**config.mk**
```make
export PLATFORM = ihp-sg13g2
export DESIGN_NAME = fprti_issue_flat
export DESIGN_NICKNAME = d
export VERILOG_FILES = /design/src/rtl/fprti_issue_if.sv /design/src/rtl/fprti_issue.sv /design/src/flat_wrapper.sv
export SDC_FILE = /design/constraint.sdc
export NUM_CORES = 1
export LEC_CHECK = 0
export ABC_CLOCK_PERIOD_IN_PS = 1200
export BUFFER_PORTS_ARGS = -buffer_cell sg13g2_buf_4
export CORE_UTILIZATION = 53
export CTS_CLUSTER_DIAMETER = 150
export CTS_CLUSTER_SIZE = 8
export DETAILED_ROUTE_END_ITERATION = 8
export MAX_ROUTING_LAYER = Metal4
export PLACE_DENSITY = 0.82
export SETUP_SLACK_MARGIN = 0.02
export SLEW_MARGIN = 30
export SYNTH_ARGS = -nofsm -noshare
export SYNTH_HDL_FRONTEND = slang
export SYNTH_SLANG_ARGS = --single-unit
```
**constraint.sdc**
```tcl
create_clock -name clk -period 1.2 [get_ports clk]
set_input_delay 0.18 -clock clk [delete_from_list [all_inputs] [get_ports clk]]
set_output_delay 0.18 -clock clk [all_outputs]
set_load 0.02 [all_outputs]
```
**src/rtl/fprti_issue_if.sv**
```systemverilog
`default_nettype none
// ============================================================================
// Module   : fprti_issue_if
// Brief    : Bus bundle between the CPU/intersection side and fprti_issue.
//            master = environment (CPU + intersection unit), slave = issuer.
// Revision : 1.0 - initial release
// ============================================================================
interface fprti_issue_if #(
   parameter int NUM_FPRTI_REGS = 16
);
   localparam int c_ADDR_W = (NUM_FPRTI_REGS > 1) ? $clog2(NUM_FPRTI_REGS) : 1;

   // CPU operand writes and launch
   logic                wr_en_i;
   logic [c_ADDR_W-1:0] wr_addr_i;
   logic [31:0]         wr_data_i;
   logic                start_i;
   // Intersection unit handshake
   logic [31:0]         fprti_regs_o [NUM_FPRTI_REGS];
   logic                input_valid_o;
   logic [31:0]         return_i;
   logic                output_valid_i;
   // Status
   logic                busy_o;
   logic                done_o;
   logic [31:0]         result_o;
   logic                timeout_o;
   logic                wr_reject_o;

   modport master (
      output wr_en_i, wr_addr_i, wr_data_i, start_i, return_i, output_valid_i,
      input  fprti_regs_o, input_valid_o, busy_o, done_o, result_o, timeout_o,
             wr_reject_o
   );

   modport slave (
      input  wr_en_i, wr_addr_i, wr_data_i, start_i, return_i, output_valid_i,
      output fprti_regs_o, input_valid_o, busy_o, done_o, result_o, timeout_o,
             wr_reject_o
   );
endinterface
`default_nettype wire

```
**src/rtl/fprti_issue.sv**
```systemverilog
`default_nettype none
// ============================================================================
// Module   : fprti_issue
// Brief    : Holds FP32 operands for the ray/triangle intersection unit,
//            issues one request on start, waits for the result with a
//            bounded timeout (qNaN on abort) and reports completion.
// Revision : 1.0 - initial release
// ============================================================================
module fprti_issue #(
   parameter int NUM_FPRTI_REGS = 16,
   parameter int TIMEOUT_CYCLES = 256
) (
   input  wire              clk,
   input  wire              rst_n,
   fprti_issue_if.slave     bus
);
   localparam int          c_ADDR_W = (NUM_FPRTI_REGS > 1) ? $clog2(NUM_FPRTI_REGS) : 1;
   localparam logic [15:0] c_TERM   = 16'(TIMEOUT_CYCLES - 1);
   localparam logic [31:0] c_QNAN   = 32'h7FC0_0000;

   typedef enum logic [1:0] {
      S_IDLE  = 2'd0,
      S_ISSUE = 2'd1,
      S_WAIT  = 2'd2,
      S_DONE  = 2'd3
   } state_t;

   state_t      r_state;
   logic [15:0] r_cnt;
   logic [31:0] r_result;
   logic        r_input_valid;
   logic        r_busy;
   logic        r_done;
   logic        r_timeout;
   logic        r_wr_reject;
   logic [31:0] r_regs [NUM_FPRTI_REGS];
   logic        w_addr_ok;

   // Indices past the last register only exist when the count is not a power of two
   if ((2 ** c_ADDR_W) == NUM_FPRTI_REGS) begin : g_addr_full
      assign w_addr_ok = 1'b1;
   end else begin : g_addr_chk
      assign w_addr_ok = (32'(bus.wr_addr_i) < NUM_FPRTI_REGS);
   end

   // Sequencer: all handshake/status outputs are registered alongside the state
   always_ff @(posedge clk or negedge rst_n) begin
      if (!rst_n) begin
         r_state       <= S_IDLE;
         r_cnt         <= 16'd0;
         r_result      <= 32'd0;
         r_input_valid <= 1'b0;
         r_busy        <= 1'b0;
         r_done        <= 1'b0;
         r_timeout     <= 1'b0;
      end else begin
         r_input_valid <= 1'b0;
         r_done        <= 1'b0;
         case (r_state)
            S_IDLE: begin
               if (bus.start_i) begin
                  r_state       <= S_ISSUE;
                  r_input_valid <= 1'b1;
                  r_busy        <= 1'b1;
                  r_timeout     <= 1'b0;
               end
            end
            S_ISSUE: begin
               // Result strobes are not yet meaningful here; counter starts fresh
               r_state <= S_WAIT;
               r_cnt   <= 16'd0;
            end
            S_WAIT: begin
               // A result arriving on the terminal count beats the timeout
               if (bus.output_valid_i) begin
                  r_result <= bus.return_i;
                  r_state  <= S_DONE;
                  r_busy   <= 1'b0;
                  r_done   <= 1'b1;
               end else if (r_cnt == c_TERM) begin
                  r_result  <= c_QNAN;
                  r_timeout <= 1'b1;
                  r_state   <= S_DONE;
                  r_busy    <= 1'b0;
                  r_done    <= 1'b1;
               end else begin
                  r_cnt <= r_cnt + 16'd1;
               end
            end
            S_DONE: begin
               r_state <= S_IDLE;
            end
            default: begin
               r_state <= S_IDLE;
               r_busy  <= 1'b0;
            end
         endcase
      end
   end

   // Operand file: writes land when idle/done, are dropped with a pulse when busy
   always_ff @(posedge clk or negedge rst_n) begin
      if (!rst_n) begin
         r_wr_reject <= 1'b0;
         for (int i = 0; i < NUM_FPRTI_REGS; i++) begin
            r_regs[i] <= 32'd0;
         end
      end else begin
         r_wr_reject <= 1'b0;
         if (bus.wr_en_i && w_addr_ok) begin
            if (r_busy) begin
               r_wr_reject <= 1'b1;
            end else begin
               r_regs[bus.wr_addr_i] <= bus.wr_data_i;
            end
         end
      end
   end

   for (genvar g = 0; g < NUM_FPRTI_REGS; g++) begin : g_regs_out
      assign bus.fprti_regs_o[g] = r_regs[g];
   end

   assign bus.input_valid_o = r_input_valid;
   assign bus.busy_o        = r_busy;
   assign bus.done_o        = r_done;
   assign bus.result_o      = r_result;
   assign bus.timeout_o     = r_timeout;
   assign bus.wr_reject_o   = r_wr_reject;

endmodule
`default_nettype wire

```
**src/flat_wrapper.sv**
```systemverilog
// flat-port wrapper written by rule: the top's interface ports become plain ports
module fprti_issue_flat 
#(
   parameter int NUM_FPRTI_REGS = 16,
   parameter int TIMEOUT_CYCLES = 256
)
  (clk, rst_n, bus_wr_en_i, bus_wr_addr_i, bus_wr_data_i, bus_start_i, bus_return_i, bus_output_valid_i, bus_fprti_regs_o, bus_input_valid_o, bus_busy_o, bus_done_o, bus_result_o, bus_timeout_o, bus_wr_reject_o);
  fprti_issue_if #(.NUM_FPRTI_REGS(NUM_FPRTI_REGS)) bus_i ();
  input  wire clk;
  input  wire rst_n;
  input wire logic [$bits(bus_i.wr_en_i)-1:0] bus_wr_en_i;
  input wire logic [$bits(bus_i.wr_addr_i)-1:0] bus_wr_addr_i;
  input wire logic [$bits(bus_i.wr_data_i)-1:0] bus_wr_data_i;
  input wire logic [$bits(bus_i.start_i)-1:0] bus_start_i;
  input wire logic [$bits(bus_i.return_i)-1:0] bus_return_i;
  input wire logic [$bits(bus_i.output_valid_i)-1:0] bus_output_valid_i;
  output wire logic [$bits(bus_i.fprti_regs_o)-1:0] bus_fprti_regs_o;
  output wire logic [$bits(bus_i.input_valid_o)-1:0] bus_input_valid_o;
  output wire logic [$bits(bus_i.busy_o)-1:0] bus_busy_o;
  output wire logic [$bits(bus_i.done_o)-1:0] bus_done_o;
  output wire logic [$bits(bus_i.result_o)-1:0] bus_result_o;
  output wire logic [$bits(bus_i.timeout_o)-1:0] bus_timeout_o;
  output wire logic [$bits(bus_i.wr_reject_o)-1:0] bus_wr_reject_o;
  assign bus_i.wr_en_i = bus_wr_en_i;
  assign bus_i.wr_addr_i = bus_wr_addr_i;
  assign bus_i.wr_data_i = bus_wr_data_i;
  assign bus_i.start_i = bus_start_i;
  assign bus_i.return_i = bus_return_i;
  assign bus_i.output_valid_i = bus_output_valid_i;
  assign bus_fprti_regs_o = {>>{bus_i.fprti_regs_o}};
  assign bus_input_valid_o = bus_i.input_valid_o;
  assign bus_busy_o = bus_i.busy_o;
  assign bus_done_o = bus_i.done_o;
  assign bus_result_o = bus_i.result_o;
  assign bus_timeout_o = bus_i.timeout_o;
  assign bus_wr_reject_o = bus_i.wr_reject_o;
  fprti_issue #(.NUM_FPRTI_REGS(NUM_FPRTI_REGS), .TIMEOUT_CYCLES(TIMEOUT_CYCLES)) u_core (.clk(clk), .rst_n(rst_n), .bus(bus_i));
endmodule
```
==> impl_metrics.tcl, run 1 <==
set metrics [dict create \
    status "complete, but fails checks" \
    violations "fanout limit, setup timing" \
    grt_max_degree 17 \
    clock_sinks 567 \
    antenna_found_initial 0 \
    cp_num_buf_inv 4 \
    synth.cell_area_mm2 0.0407 \
    slew_headroom 0.879 \
    syn_nets 1480 \
    drc_errors 0 \
    finalPower_uw 77100 \
    rsz0062_at_grt "true" \
    slew_viol_final 0 \
    ant_nets 0 \
    worstPathRequired_ns 1.49 \
    max_cap_viol_count 0 \
    max_stage_delay_ns 0.23 \
    grt_pass1_wl_um 162000 \
    ys_seq_elements 567 \
    final_cells 2416 \
    max_freq_mhz 790 \
    power.leakage_uw 1.78 \
    postLayoutCellArea_mm2 0.0584 \
    drive_gt1_frac 0.387 \
    io_pins 622 \
    cp_top_family "simple AND/OR/NAND/NOR gates" \
    cts_buffer_depth 3 \
    port_buffers 621 \
    placementRows 72 \
    ir_drop_mv 24.6 \
    yosys.area.top_type_share 0.683 \
    cts_tree "built" \
    drv_fanout 1 \
    fp.dieW_um 312 \
    critPathMaxFanout 7 \
    hold_viol 0 \
    crit_type "flop to flop" \
    drt_first_pass_iters 5 \
    insertion_delay_ns 0.42 \
    final.min_clock_period_ns 1.27 \
    hp-class "input port to flop" \
    postPlaceCellArea_mm2 0.0518 \
    num_vias 16167 \
    synthTopCellsByArea "dfrbpq_1 68%, mux2_1 23%, buf_8 2.3%" \
    critPathLaunchType "flop" \
    grt_overflow_total 0 \
    cts-root-buf "buf_8" \
    antenna_cells 0 \
    yosys.area.top_type "dfrbpq_1" \
    crit_arrival_ns 1.56 \
    taps 0 \
    fp.dieH_um 312 \
    via_per_inst 6.69 \
    setup_viol 11 \
    final_nets 2481 \
    syn_to_final_growth_pct 43.6 \
    cpMaxStageDelayCell "and4_1" \
    dp.cells 2199 \
    pre_cts_slack_ns -0.0232 \
    htree_num_levels 4 \
    powerDensity_mw_per_mm2 1320 \
    global_route.usage.total 0.208 \
    core_mm2 0.0752 \
    postSynthCellCount 1407 \
    syn_area_per_cell_um2 28.9 \
    ys_types 31 \
    cts.clk_slew.worst_paths_ns 0.03 \
    grt_pass1_vias 16662 \
    yosysWarningCount 1 \
    wl_per_cell_um 48.7 \
    post-route-period-util 1.06 \
    cts_made_buffers 88 \
    routabilityCongestion 0.777 \
    start_util 0.540 \
    worst_pin_slew_ns 0.303 \
    setup_slack_ns -0.0665 \
    end_kind "flop" \
    path_cells "nor4_2 -> and4_1 -> o21ai_1 -> buf_4 -> buf_2 -> buf_1 -> a22oi_1 -> inv_1" \
    dpl.hpwl_um 80400 \
    routed_wl_um 118000 \
    finClkSkew_ns 0.00685 \
    dieArea_mm2 0.0973 \
    drt_iter0_markers 1370 \
    yosysSeqAreaShare 0.683 \
]
==> logic make-up (layout without fill, tap and decap cells) <==
| kind of cell | after synthesis | after routing | share of synthesized area |
|---|---|---|---|
| flip-flops | 567 | 567 | 0.683 |
| multiplexers | 516 | 516 | 0.230 |
| buffers and inverters | 186 | 1195 | 0.0503 |
| AND/OR/NAND/NOR | 87 | 87 | 0.0225 |
| AO/OA/AOI/OAI | 46 | 46 | 0.0118 |
| XOR/XNOR | 5 | 5 | 0.00178 |
==> layout make-up <==
class | instances | area (µm²)
sequential | 567 | 27800
fill | 2320 | 16900
timing repair buffer | 1048 | 15100
multi-input combinational | 654 | 10900
clock buffer | 97 | 4380
inverter | 49 | 272
clock inverter | 1 | 5.44
==> registers in the layout (all words and copies together) (netlist names) <==
| name | count |
|---|---|
| u_core.bus.busy_o | 1 |
| u_core.bus.result_o | 32 |
| u_core.bus.done_o | 1 |
| u_core.bus.fprti_regs_o | 512 |
| u_core.bus.timeout_o | 1 |
| u_core.r_state | 2 |
| u_core.r_cnt | 16 |
| u_core.bus.wr_reject_o | 1 |
| u_core.bus.input_valid_o | 1 |
==> routing by layer <==
layer	global-route usage	vias to the layer above	wire [µm]
Metal5	-	-	0
Metal3	0.229	568	50200
Metal1	-	7362	-
Metal4	0.00697	0	4590
Metal2	0.383	8237	63000
==> timing repair <==
action / in CTS / in global routing
endpoints found under the hold margin: 112 / 0
resized for setup: 11 / 81
pin swaps: 6 / 33
hold buffers: 62 / 0
setup buffers: 5 / 54
setup endpoints to repair: 86 / 219
==> report_power, final <==
| part | internal [µW] | switching [µW] | total, µW |
|---|---|---|---|
| logic | 10400 | 9610 | 20100 |
| registers | 35700 | 3690 | 39400 |
| clock network | 11700 | 5940 | 17600 |
| total | 57800 | 19200 | 77100 |
==> Yosys cell counts <==
| library cell | n |
|---|---|
| buf_2 | 13 |
| and4_1 | 4 |
| mux2_1 | 512 |
| dfrbpq_1 | 567 |
| and2_1 | 10 |
| nor2_1 | 11 |
| inv_2 | 1 |
| nor3_1 | 7 |
| buf_1 | 68 |
| nor4_1 | 1 |
| a21oi_1 | 7 |
| xor2_1 | 5 |
| nor2b_1 | 7 |
| buf_8 | 39 |
| nand2b_1 | 5 |
| o21ai_1 | 4 |
| nand2b_2 | 1 |
| mux2_2 | 4 |
| nand2_2 | 4 |
| nor3_2 | 4 |
| a21o_1 | 1 |
| a22oi_1 | 34 |
| nor2b_2 | 2 |
| buf_4 | 17 |
| nand3_1 | 8 |
| nor4_2 | 5 |
| nand2_1 | 7 |
| nand4_1 | 3 |
| nor2_2 | 7 |
| inv_1 | 48 |
| and3_1 | 1 |
==> layout by cell type, fill, tap and decap left out <==
cell           count
nor2_1            11
inv_2              3
nor2b_2            5
xor2_1             5
buf_2             53
and3_1             1
nor3_2             5
and4_1             4
o21ai_1            4
mux2_2             5
nor2b_1            4
nor4_2             6
nor2_2             7
nand3_1            8
nand2b_2           1
mux2_1           511
dfrbpq_1         557
buf_1            197
nand2b_1           5
dfrbpq_2          10
inv_1             47
buf_8             70
nand2_2            4
nand4_1            3
a21oi_1            7
nor3_1             6
dlygate4sd3_1     62
and2_2             3
and2_1             7
buf_16           123
nand2_1            7
a22oi_1           34
buf_4            640
a21o_1             1
==> worst min-delay path, stage by stage <==
cell     delay [ns]
buf_4          0.10
nor4_2         0.07
a21oi_1        0.04
==> metrics by stage <==
step           hold WS (ns)  TNS [ns]   util
2_1_floorplan         0.267         0      -
6_report             0.0359    -0.250  0.776
5_1_grt             0.00885     -6.01  0.776
3_3_place_gp          0.283    -0.665  0.688
3_5_place_dp          0.297    -0.550  0.688
4_1_cts              0.0344         0  0.761
==> path summary, 6_finish.rpt <==
| path | slack [ns] | startpoint | end | cells past startpoint |
|---|---|---|---|---|
| min in group asynchronous | 0.13 | rst_n | u_core.bus.fprti_regs_o[333] | 2 |
| max | -0.07 | u_core.r_cnt[12] | u_core.bus.result_o[5] | 8 |
| max reg2reg | -0.07 | u_core.r_cnt[12] | u_core.bus.result_o[5] | 8 |
| min reg2reg | 0.31 | u_core.bus.result_o[30] | u_core.bus.result_o[30] | 2 |
| max in group asynchronous | 0.45 | rst_n | u_core.bus.fprti_regs_o[244] | 5 |
| min | 0.04 | bus_output_valid_i | u_core.r_cnt[2] | 3 |
Power figures use the tool's default switching activity.
==> run 2, diff against run 1 <==
ABC_AREA = 1   (was not set)
CORE_MARGIN = 22   (was not set)
CORE_UTILIZATION = 52   (was 53)
PLACE_DENSITY = 0.81   (was 0.82)
==> run 2 against run 1 <==
The flow still finishes with violations (fanout limit, setup timing); combinational power up 10%; largest cell class unchanged; synthesized area down 3.5%; critical path depth up 4; sequential power up 3%; global-route usage up 0.87 points; routed wire length up 24%; clock skew up 0.0064 ns; total power up 4.7%; clock-buffer cell count unchanged; synthesized cell count up 43%; die area up 4.4%; highest routed layer unchanged; final cell count up 29%.
==> impl_metrics.tcl, run 2 <==
set metrics [dict create \
    max_cap_viol_count 0 \
    tns_ns -14.52 \
    synthTopCellsByArea "dfrbpq_1 71%, o21ai_1 12%, nand2_1 10%" \
    path_cells "nand3_1 -> nor3_2 -> buf_2 -> nand2_2 -> nor2b_2 -> buf_2 -> nor3_2 -> buf_4 -> nor2_2 -> nand2_2 -> inv_1 -> a21oi_1" \
    hold_viol 0 \
    io_pins 622 \
    status "complete, but fails checks" \
    grt_max_degree 17 \
    critPathLaunchType "flop" \
    crit_type "flop to flop" \
    drt_first_pass_iters 7 \
    synth_common_cells "567 x dfrbpq_1, 564 x nand2_1, 540 x o21ai_1" \
    dpl.hpwl_um 91300 \
    worst-path-stages 12 \
    port_buffers 621 \
    crit_arrival_ns 1.71 \
    worstPathRequired_ns 1.48 \
    cp_num_buf_inv 4 \
    cts_tree "built" \
    largest_register_ffs 512 \
    num_vias 22502 \
    cts-root-buf "buf_8" \
    pre_cts_slack_ns -0.0808 \
    rrSetupSlack_ns -0.23 \
    global_route.usage.total 0.217 \
    final_nets 3190 \
    cts_buffer_depth 3 \
    max_freq_mhz 698 \
    fillers 2079 \
    hp-class "input port to flop" \
    cts_made_buffers 88 \
    slew_headroom 0.846 \
    grt_pass1_wl_um 179000 \
    synth.most_common_cell "dfrbpq_1" \
    yosysSeqAreaShare 0.708 \
    setup_viol 276 \
    mostFrequentLayoutCells "678 x buf_4, 562 x dfrbpq_1, 540 x o21ai_1, 458 x nand2_1, 200 x buf_1" \
    r2r_start "u_core.r_cnt[1]" \
    critPathMaxFanout 7 \
    rsz0062_at_grt "true" \
    routabilityCongestion 0.792 \
    critPathCapture "u_core.bus.timeout_o" \
    drv_fanout 1 \
    cpMaxStageDelayCell "dfrbpq_2" \
    cts.clk_slew.worst_paths_ns 0.03 \
    antenna_cells 0 \
    postSynthCellCount 2009 \
    synth.cell_area_mm2 0.0393 \
    crit_start "u_core.r_cnt[1]" \
    ir_drop_mv 46.4 \
    cp_top_family "simple AND/OR/NAND/NOR gates" \
    yosysWarningCount 1 \
    r2r-end "u_core.bus.timeout_o" \
    placementRows 72 \
    ant_nets 0 \
    start_util 0.525 \
    drc_errors 0 \
    r2r_cells 12 \
    yosys.area.top_type_share 0.708 \
    insertion_delay_ns 0.43 \
    wl_per_cell_um 46.7 \
    fp.dieW_um 319 \
    routed_wl_um 146000 \
    syn_area_per_cell_um2 19.5 \
    end_kind "flop" \
    synthFlopType "dfrbpq_1" \
    syn_to_final_growth_pct 56.5 \
    finClkSkew_ns 0.0132 \
    via_per_inst 7.20 \
    ys_seq_elements 567 \
    final.min_clock_period_ns 1.43 \
    clock_sinks 567 \
    fp.dieH_um 319 \
    power.leakage_uw 1.62 \
    setup_slack_ns -0.232 \
    syn_nets 2082 \
    yosys.area.top_type "dfrbpq_1" \
    core_mm2 0.0747 \
    ys_types 23 \
    grt_overflow_total 0 \
    antenna_found_initial 0 \
    drt_iter0_markers 2316 \
    slew_viol_final 0 \
    layout_commonest_cell "buf_4" \
    powerDensity_mw_per_mm2 1310 \
    dieArea_mm2 0.102 \
    grt_pass1_vias 19906 \
    post-route-period-util 1.19 \
    violations "fanout limit, setup timing" \
    drive_gt1_frac 0.377 \
    htree_num_levels 4 \
    worst_pin_slew_ns 0.385 \
    taps 0 \
    max_stage_delay_ns 0.20 \
]
run 2: cell count changes after synthesis, sizes merged, moves of 3 or more:
| cell | previous run | this run |
|---|---|---|
| nor4 | 6 | 0 |
| a21oi | 7 | 10 |
| buf | 137 | 153 |
| inv | 49 | 98 |
| o21ai | 4 | 540 |
| nand2 | 11 | 564 |
| xor2 | 5 | 0 |
| mux2 | 516 | 0 |
| nand2b | 6 | 3 |
| a22oi | 34 | 11 |
| and4 | 4 | 0 |
| and2 | 10 | 1 |
| nor2 | 18 | 27 |
run 2: worst register-to-register path: stages (launching register included):
cell,delay [ns]
dfrbpq_2,0.20
nand3_1,0.14
nor3_2,0.12
buf_2,0.11
nand2_2,0.06
nor2b_2,0.07
buf_2,0.09
nor3_2,0.05
buf_4,0.11
nor2_2,0.11
nand2_2,0.11
inv_1,0.08
a21oi_1,0.06
run 2: layout make-up:
class,instances,area (µm²),area share
clock inverter,1,5.44,0.0000886
multi-input combinational,1191,10300,0.168
clock buffer,97,4380,0.0713
timing repair buffer,1171,18400,0.299
inverter,98,553,0.00901
sequential,567,27800,0.452
run 2: timing repair:
item,CTS,global route
gates resized for setup,29,361
hold buffers,43,0
pin swaps,7,32
endpoints found under the setup margin,81,468
setup buffers,12,50
hold endpoints to repair,45,0
run 2: how the worst min path moves through the flow:
| stage | startpoint | to | slack, ns | cells after the start |
|---|---|---|---|---|
| 3_5_place_dp | u_core.bus.fprti_regs_o[434] | u_core.bus.fprti_regs_o[434] | 0.28 | 2 |
| 4_1_cts | bus_wr_data_i[7] | u_core.bus.fprti_regs_o[199] | 0.007 | 3 |
| 2_1_floorplan | bus_wr_en_i | u_core.bus.wr_reject_o | 0.26 | 2 |
| 6_report | bus_wr_data_i[14] | u_core.bus.fprti_regs_o[366] | 0.06 | 3 |
| 3_3_place_gp | u_core.r_cnt[7] | u_core.r_cnt[7] | 0.28 | 2 |
| 5_1_grt | bus_wr_data_i[14] | u_core.bus.fprti_regs_o[366] | 0.02 | 3 |
run 2: cell families (layout without fill, tap and decap cells):
| group | Yosys count | in the layout | share of synthesized area |
|---|---|---|---|
| buf+inv | 251 | 1367 | 0.0425 |
| flops | 567 | 567 | 0.708 |
| simple gates | 630 | 630 | 0.120 |
| compound gates | 561 | 561 | 0.130 |
run 2: per-layer routing:
layer,vias up,GRT usage,routed length [µm],share of wire
Metal3,1820,0.239,59600,0.41
Metal5,-,-,0,0
Metal4,0,0.0184,15700,0.11
Metal2,11379,0.388,70700,0.48
Metal1,9303,-,-,-
run 2: power by group:
part | switching [µW] | total (µW) | internal (µW)
Sequential | 4450 | 40600 | 36100
Clock | 6210 | 17900 | 11700
Combinational | 12200 | 22200 | 9990
Total | 22900 | 80700 | 57800
run 2: metrics by stage:
step	total power, µW	utilization	cells	hold slack [ns]	area (µm²)
floorplan	46400	-	2009	0.259	39300
global placement	59000	0.700	2920	0.275	52300
detailed placement	59800	0.701	2925	0.282	52300
CTS	77800	0.772	3078	0.00746	57700
global route	82600	0.822	3125	0.0165	61400
finish	80700	0.822	3125	0.0602	61400
==> run 3, diff against run 2 <==
ABC_CLOCK_PERIOD_IN_PS = 1500   (was 1200)
CORE_MARGIN = 20   (was 22)
SKIP_CTS_REPAIR_TIMING = 1   (was not set)
clock period = 1.5 ns   (was 1.2 ns; I/O delays follow)
==> run 3 against run 2 <==
Register-to-register slack gained 0.16 ns; critical endpoint is now u_core.r_cnt[11]; fmax shrank 8.9%; highest routed layer unchanged; combinational power shrank 27%; the flow still finishes with violations (fanout limit, setup timing).
==> impl_metrics.tcl, run 3 (synthesis gave the netlist of run 2 again) <==
set metrics [dict create \
    cts.clk_slew.worst_paths_ns 0.03 \
    routabilityCongestion 0.753 \
    internal_power_uw 45500 \
    cts-root-buf "buf_8" \
    via_per_inst 6.58 \
    finalPower_uw 62100 \
    switching_power_uw 16500 \
    dpl.hpwl_um 89800 \
    combPwrFrac 0.259 \
    max_cap_viol_count 0 \
    core_mm2 0.0737 \
    mostFrequentLayoutCells "647 x buf_4, 565 x dfrbpq_1, 558 x nand2_1, 540 x o21ai_1, 340 x buf_1" \
    grt_pass1_vias 19168 \
    p_clk_frac 0.226 \
    status "complete, but fails checks" \
    postPlaceCellArea_mm2 0.0504 \
    ant_nets 0 \
    global_route.usage.total 0.205 \
    grt_overflow_total 0 \
    fin_util 0.754 \
    post-route-period-util 1.05 \
    fp.dieH_um 315 \
    setup_slack_ns -0.0722 \
    rsz0062_at_grt "true" \
    slew_headroom 0.855 \
    drive_gt1_frac 0.272 \
    layout_commonest_cell "buf_4" \
    ir_drop_mv 32.2 \
    taps 0 \
    num_vias 19925 \
    fp.dieW_um 315 \
    regArea_mm2 0.0278 \
    crit_arrival_ns 1.85 \
    dieArea_mm2 0.0991 \
    port_buffers 621 \
    power.leakage_uw 1.73 \
    p_seq_frac 0.515 \
    largest_register_ffs 512 \
    cp_top_family "simple AND/OR/NAND/NOR gates" \
    cts_tree "built" \
    grt_max_degree 17 \
    violations "fanout limit, setup timing" \
    path_cells "inv_1 -> nor2_1 -> inv_1 -> nor3_2 -> nor2_2 -> nor3_1 -> nor2_1 -> nor2_1" \
    insertion_delay_ns 0.41 \
    hold_viol 0 \
    powerDensity_mw_per_mm2 1120 \
    io_pins 622 \
    cts_made_buffers 88 \
    worst_pin_slew_ns 0.364 \
    max_freq_mhz 636 \
    grt_pass1_wl_um 166000 \
    cpMaxStageDelayCell "nor3_2" \
    drv_fanout 1 \
    hp-class "input port to flop" \
    cp_num_buf_inv 2 \
    htree_num_levels 4 \
    start_util 0.533 \
    placementRows 71 \
    final_nets 3095 \
    multi_input_area_mm2 0.00986 \
    final.min_clock_period_ns 1.57 \
    pre_cts_slack_ns -0.121 \
    finClkSkew_ns 0.00459 \
    drt_first_pass_iters 5 \
    wl_per_cell_um 39.6 \
    setup_viol 3 \
    slew_viol_final 0 \
    routed_wl_um 120000 \
    antenna_found_initial 0 \
    end_kind "flop" \
    drc_errors 0 \
    postLayoutCellArea_mm2 0.0556 \
    crit_type "flop to flop" \
    fillers 2627 \
    critPathMaxFanout 7 \
    p_sw_frac 0.266 \
    syn_to_final_growth_pct 41.6 \
    critPathLaunchType "flop" \
    antenna_cells 0 \
    clock_sinks 567 \
    max_stage_delay_ns 0.24 \
    finalHoldWorstSlack_ns 0.0366 \
    worstPathRequired_ns 1.78 \
    cts_buffer_depth 3 \
    drt_iter0_markers 1684 \
    crit_path_frequent_cell "nor2_1" \
]
-- run 3: cell types whose count changed in the layout (fill, tap and decap cells not counted), sizes merged --
cell         previous run  this run
buf                  1225      1140
dlygate4sd3            43        33
-- run 3: power groups by stage --
stage	Sequential (µW)	Clock (µW)	Combinational [µW]
finish	32000	14000	16100
global route	32300	14500	17000
CTS	31800	13900	15900
detailed placement	31800	0	15700
global placement	31700	0	15200
floorplan	34000	0	3050
-- run 3: path summary, 6_finish.rpt --
check	slack, ns	from	cells after the start	endpoint
max in group asynchronous	0.70	rst_n	4	u_core.bus.result_o[14]
worst max register to register	-0.07	u_core.r_state[1]	8	u_core.r_cnt[11]
min in group asynchronous	0.20	rst_n	2	u_core.bus.fprti_regs_o[298]
worst min register to register	0.29	u_core.r_cnt[4]	2	u_core.r_cnt[4]
worst max-delay path	-0.07	u_core.r_state[1]	8	u_core.r_cnt[11]
worst min-delay path	0.04	bus_wr_data_i[0]	3	u_core.bus.fprti_regs_o[224]
-- run 3: per-layer routing --
| layer | routed length, µm | track usage |
|---|---|---|
| Metal2 | 59300 | 0.366 |
| Metal3 | 51700 | 0.229 |
| Metal4 | 9100 | 0.0137 |
| Metal5 | 0 | - |
-- run 3: worst min-delay path: cells and delay by family --
| family | cells | cell delay (ns) |
|---|---|---|
| AO/OA/AOI/OAI | 1 | 0.07 |
| buffers and inverters | 2 | 0.12 |
-- run 3: layout make-up --
type,instances,share of cell area
Sequential cell,567,0.500
Inverter,98,0.00966
Multi-Input combinational cell,1191,0.177
Timing Repair Buffer,1076,0.234
Clock buffer,97,0.0788
Clock inverter,1,0.0000979
-- run 3: through the flow --
step / instances / TNS (ns)
2_1_floorplan: 2009 / 0
3_3_place_gp: 2877 / -1.25
3_5_place_dp: 2880 / -4.21
4_1_cts: 2978 / -1.84
5_1_grt: 3030 / -1.08
6_report: 3030 / -0.108
